File: src/rtl/cpu_types_pkg.sv
// Shared CPU datapath types.
//   word_t    : 32-bit machine word, used for PCs and branch targets
//   bp_mode_t : branch predictor operating mode
package cpu_types_pkg;

  localparam int unsigned WORD_W = 32;

  typedef logic [WORD_W-1:0] word_t;

  typedef enum logic {
    BP_STATIC_NT = 1'b0,
    BP_DYNAMIC   = 1'b1
  } bp_mode_t;

endpackage

File: src/rtl/sat_counter.sv
// Combinational next-value for a saturating up/down counter.
// Ports:
//   cnt_i       : current counter value
//   inc_i       : count up, holding at all ones
//   dec_i       : count down, holding at zero
//   force_max_i : load all ones (takes priority over inc/dec)
//   cnt_o       : next counter value
module sat_counter #(
  parameter int unsigned CTR_BITS = 2
) (
  input  logic [CTR_BITS-1:0] cnt_i,
  input  logic                inc_i,
  input  logic                dec_i,
  input  logic                force_max_i,
  output logic [CTR_BITS-1:0] cnt_o
);

  always_comb begin
    cnt_o = cnt_i;
    if (force_max_i) begin
      cnt_o = '1;
    end else if (inc_i) begin
      if (cnt_i != '1) cnt_o = cnt_i + CTR_BITS'(1);
    end else if (dec_i) begin
      if (cnt_i != '0) cnt_o = cnt_i - CTR_BITS'(1);
    end
  end

endmodule

File: src/rtl/branch_predictor.sv
// Direct-mapped branch target buffer with per-entry saturating direction
// counters. Lookup is combinational from the fetch PC; the resolving stage
// writes outcomes back at the clock edge. Also keeps performance counters.
// Ports:
//   CLK, RST          : clock, synchronous active-high reset
//   lookup_en         : fetch valid this cycle (gates perf counting only)
//   lookup_pc         : fetch PC
//   pred_taken        : predicted taken (combinational)
//   pred_target       : predicted next PC (combinational)
//   update_*          : resolved control-flow outcome for update_pc
//   perf_lookups      : lookup_en cycles
//   perf_hits         : lookup_en cycles that hit
//   perf_mispredicts  : update_en cycles with update_mispredict
module branch_predictor
  import cpu_types_pkg::*;
#(
  parameter int unsigned ENTRIES  = 16,
  parameter int unsigned CTR_BITS = 2,
  parameter bp_mode_t    MODE     = BP_DYNAMIC
) (
  input  logic  CLK,
  input  logic  RST,
  input  logic  lookup_en,
  input  word_t lookup_pc,
  output logic  pred_taken,
  output word_t pred_target,
  input  logic  update_en,
  input  word_t update_pc,
  input  logic  update_is_branch,
  input  logic  update_taken,
  input  word_t update_target,
  input  logic  update_mispredict,
  output word_t perf_lookups,
  output word_t perf_hits,
  output word_t perf_mispredicts
);

  localparam int unsigned IDX_BITS = $clog2(ENTRIES);
  localparam int unsigned TAG_BITS = WORD_W - IDX_BITS - 2;
  localparam logic [CTR_BITS-1:0] CTR_WEAK_TAKEN = CTR_BITS'(1) << (CTR_BITS - 1);

  typedef struct packed {
    logic                valid;
    logic [TAG_BITS-1:0] tag;
    word_t               target;
    logic [CTR_BITS-1:0] ctr;
  } entry_t;

  entry_t table_q [ENTRIES];

  // PC byte offset is never part of index or tag.
  logic unused_pc_lsbs;
  assign unused_pc_lsbs = ^{lookup_pc[1:0], update_pc[1:0]};

  // Lookup path
  logic [IDX_BITS-1:0] lk_idx;
  logic [TAG_BITS-1:0] lk_tag;
  logic                lk_hit;

  assign lk_idx      = lookup_pc[IDX_BITS+1:2];
  assign lk_tag      = lookup_pc[WORD_W-1:IDX_BITS+2];
  assign lk_hit      = table_q[lk_idx].valid && (table_q[lk_idx].tag == lk_tag);
  assign pred_taken  = lk_hit && (MODE == BP_DYNAMIC) && table_q[lk_idx].ctr[CTR_BITS-1];
  assign pred_target = pred_taken ? table_q[lk_idx].target : lookup_pc + 32'd4;

  // Update path
  logic [IDX_BITS-1:0] up_idx;
  logic [TAG_BITS-1:0] up_tag;
  entry_t              up_entry;
  entry_t              entry_d;
  logic                up_hit;
  logic                wr_en;
  logic [CTR_BITS-1:0] ctr_next;

  assign up_idx   = update_pc[IDX_BITS+1:2];
  assign up_tag   = update_pc[WORD_W-1:IDX_BITS+2];
  assign up_entry = table_q[up_idx];
  assign up_hit   = up_entry.valid && (up_entry.tag == up_tag);

  sat_counter #(
    .CTR_BITS (CTR_BITS)
  ) u_ctr (
    .cnt_i       (up_entry.ctr),
    .inc_i       (update_is_branch && update_taken),
    .dec_i       (update_is_branch && !update_taken),
    .force_max_i (!update_is_branch),
    .cnt_o       (ctr_next)
  );

  always_comb begin
    entry_d = up_entry;
    wr_en   = 1'b0;
    if (update_en) begin
      if (up_hit) begin
        wr_en       = 1'b1;
        entry_d.ctr = ctr_next;
        if (update_taken) entry_d.target = update_target;
      end else if (update_taken) begin
        wr_en          = 1'b1;
        entry_d.valid  = 1'b1;
        entry_d.tag    = up_tag;
        entry_d.target = update_target;
        entry_d.ctr    = update_is_branch ? CTR_WEAK_TAKEN : '1;
      end
    end
  end

  // Writes land at the edge, so a same-cycle lookup sees the old entry.
  always_ff @(posedge CLK) begin
    if (RST) begin
      for (int unsigned i = 0; i < ENTRIES; i++) begin
        table_q[i].valid <= 1'b0;
        table_q[i].ctr   <= '0;
      end
    end else if (wr_en) begin
      table_q[up_idx] <= entry_d;
    end
  end

  // Performance counters
  word_t lookups_q, hits_q, mispred_q;

  always_ff @(posedge CLK) begin
    if (RST) begin
      lookups_q <= '0;
      hits_q    <= '0;
      mispred_q <= '0;
    end else begin
      if (lookup_en)                      lookups_q <= lookups_q + 32'd1;
      if (lookup_en && lk_hit)            hits_q    <= hits_q + 32'd1;
      if (update_en && update_mispredict) mispred_q <= mispred_q + 32'd1;
    end
  end

  assign perf_lookups     = lookups_q;
  assign perf_hits        = hits_q;
  assign perf_mispredicts = mispred_q;

endmodule

File: config.mk
export PLATFORM = ihp-sg13g2
export DESIGN_NAME = branch_predictor
export DESIGN_NICKNAME = d
export VERILOG_FILES = /design/src/rtl/cpu_types_pkg.sv /design/src/rtl/sat_counter.sv /design/src/rtl/branch_predictor.sv
export SDC_FILE = /design/constraint.sdc
export NUM_CORES = 2
export LEC_CHECK = 0
export BUFFER_PORTS_ARGS = -buffer_cell sg13g2_buf_2
export CORE_ASPECT_RATIO = 0.7
export CORE_MARGIN = 20
export CORE_UTILIZATION = 45
export CTS_BUF_LIST = sg13g2_buf_16
export DETAILED_ROUTE_END_ITERATION = 10
export GPL_ROUTABILITY_DRIVEN = 0
export PLACE_DENSITY = 0.65
export SYNTH_ARGS = -nofsm -noshare
export SYNTH_HDL_FRONTEND = slang
export SYNTH_SLANG_ARGS = --single-unit
File: constraint.sdc
create_clock -name CLK -period 2.2 [get_ports CLK]
set_input_delay 0.11 -clock CLK [delete_from_list [all_inputs] [get_ports CLK]]
set_output_delay 0.11 -clock CLK [all_outputs]
set_load 0.03 [all_outputs]
==> flow_summary.json <==
{
  "crit_fanout": 8,
  "die_h_um": 453,
  "drt_pass1_iterations": 5,
  "violations": "fanout limit, setup timing",
  "vias": 41362,
  "rsz0062_at_grt": "true",
  "final_area_um2": 141000,
  "synth_comb_area_leader": "multiplexers",
  "clock_path_buffers": 4,
  "intPower_mw": 43.8,
  "switchingPower_mw": 9.42,
  "worst-endpoint-arrival_ns": 2.62,
  "hold_viol": 0,
  "min_path_type": "in2reg",
  "period_minus_slack_ns": 2.73,
  "required_ns": 2.09,
  "powerDensity_nw_per_um2": 379,
  "start_util_pct": 45.6,
  "final_cell_mix": "mux2_1 (1159), tiehi (1072), dfrbpq_1 (1067), buf_1 (736), mux4_1 (538)",
  "io_buffers": 229,
  "post_dp_cell_area_um2": 128000,
  "yosys.area_share.simple_pct": 4.99,
  "drtIter0Drc": 1818,
  "dp_hpwl_um": 207000,
  "viasPerCell": 6.25,
  "setup_viol": 1038,
  "yosysWarnings": 1,
  "power_frac_comb_pct": 10.6,
  "status": "complete, but fails checks",
  "cts_buffers": 183,
  "dieArea_um2": 286000,
  "avgRoutedWirePerCell_um": 40.0,
  "clk_pin_slew_ns": 0.02,
  "die-width_um": 631,
  "cp-end-kind": "primary output",
  "start_kind": "register",
  "criticalPathCategory": "reg2out",
  "grt_max_degree": 17,
  "pre_cts_slack_ns": -0.854,
  "row_count": 108,
  "syn_area_um2": 110000,
  "worst_pin_slew_ns": 0.579,
  "clock-sinks": 1072,
  "p_leak_nw": 7410,
  "ys_ff_latch": 1072,
  "vdd_drop_max_v": 0.00804,
  "area_growth_pct": 28.0,
  "wl_um": 265000,
  "yosys.area.top_type": "dfrbpq_1",
  "drc": 0,
  "synthTopCellsByArea": "dfrbpq_1 (48%), mux2_1 (19%), mux4_1 (19%)",
  "tns_ns": -248.00,
  "pin_count": 232,
  "gr-total-overflow": 0,
  "power.share.sequential_pct": 53.9,
  "max_freq_ghz": 0.367,
  "sw_frac_of_total_pct": 17.7,
  "yosysSeqAreaShare_pct": 47.8,
  "final_common_cell": "mux2_1",
  "grt_pass1_vias": 44580,
  "synth_compound_area_share_pct": 1.79,
  "layout-drive-gt1-share_pct": 14.8,
  "slew_violations": 0,
  "synth_xor_area_share_pct": 2.13,
  "avgSynthCellArea_um2": 25.1,
  "track_usage_pct": 11.7,
  "slew_headroom_pct": 76.9,
  "synth_cells": 4379,
  "clock_power_share_pct": 35.5,
  "cts_tree": "done",
  "drv_fanout": 1,
  "grt_antenna_before_repair": 1,
  "fin_nets": 6717,
  "root_buffer": "buf_16",
  "htree_levels": 5,
  "antenna_cells": 0,
  "grt_pass1_wl_um": 377000,
  "clkLatencyLatePin_ns": 0.43,
  "timing.final.crit_share_pct": 124,
  "synthDominantCellAreaShare_pct": 47.8,
  "ant_nets": 0,
  "ys_types": 35,
  "taps": 0,
  "report.power.total_mw": 53.2,
  "drv_cap": 0,
  "finalWorstSetupSlack_ns": -0.526,
  "synthMuxAreaShare_pct": 38.1,
  "finClkSkew_ns": 0.0235,
  "fin_util_pct": 58.4,
  "core-area_um2": 241000
}
cell families (layout without fill, tap and decap cells):
group / Yosys count / after routing
AO/OA/AOI/OAI: 199 / 199
XOR/XNOR: 161 / 161
buffers and inverters: 613 / 1781
flip-flops: 1072 / 1072
multiplexers: 1716 / 1716
other: 1 / 1072
AND/OR/NAND/NOR: 617 / 617
power by group through the flow:
stage / clock (mW) / sequential, mW / combinational [mW]
finish: 18.9 / 28.7 / 5.65
detailed placement: 0 / 28.9 / 5.41
floorplan: 0 / 28.7 / 3.73
global route: 19.6 / 28.8 / 5.99
global placement: 0 / 28.9 / 5.37
CTS: 18.9 / 28.7 / 5.56
sequential cells by signal, indices dropped and copies added (netlist names):
name,count
perf_hits,32
table_q,976
perf_mispredicts,32
perf_lookups,32
layer usage:
metal / track usage (%) / wire length, um / vias to the layer above
Metal1: - / - / 21111
Metal2: 25.2 / 126000 / 19501
Metal3: 21.4 / 133000 / 733
Metal4: 0.287 / 6040 / 17
Metal5: 0.0481 / 395 / -
worst paths after layout:
| kind | end | start | slack, ns | depth (start not counted) |
|---|---|---|---|---|
| worst max-delay path | pred_target[22] | table_q[13][34] | -0.53 | 15 |
| worst min-delay path | table_q[1][55] | update_pc[27] | 0.10 | 3 |
| worst max register to register | table_q[14][0] | table_q[6][35] | -0.33 | 19 |
| worst min register to register | table_q[9][1] | table_q[9][1] | 0.30 | 2 |
stage by stage:
step	hold WS, ns	instances
after floorplan	0.276	5450
after global placement	0.291	6332
after detailed placement	0.294	6334
after CTS	0.00936	6587
after global routing	0.0432	6618
final	0.104	6618
cell usage after synthesis, drive strengths merged:
library cell,number
mux4,538
dfrbpq,1072
tiehi,1
a221oi,20
xnor2,101
nor2,158
xor2,60
nand2,113
and3,6
and4,20
a21oi,46
nor2b,36
and2,29
nor4,19
o21ai,108
or4,4
a21o,4
nand3b,10
inv,80
a22oi,21
or3,8
nand2b,44
nor3,31
mux2,1178
buf,533
or2,15
nand3,85
nand4,39
critical path: stages (launching register included):
cell and delay [ns]:
dfrbpq_1 0.20, buf_4 0.09, mux4_1 0.18, mux2_1 0.14, mux2_1 0.16, buf_8 0.10
xor2_1 0.11, nor4_2 0.16, nand4_1 0.17, buf_4 0.13, nor3_2 0.11, nand2_2 0.10
buf_8 0.13, buf_16 0.09, mux2_2 0.18, buf_8 0.10
area by class of cell:
type	count	area [um2]
sequential	1072	52500
inverter	80	439
multi-input combinational	2693	51800
clock buffer	189	8570
timing repair buffer	1512	19600
fill	11601	100000
tie	1072	7780
repair_timing:
| action | CTS | global route |
|---|---|---|
| setup buffers | 38 | 35 |
| gates cloned | 0 | 0 |
| hold buffers | 29 | 0 |
| endpoints found under the setup margin | 1036 | 1043 |
| pin swaps | 17 | 17 |
| hold endpoints to repair | 151 | 0 |
| resized for setup | 226 | 71 |
Power figures use the tool's default switching activity.
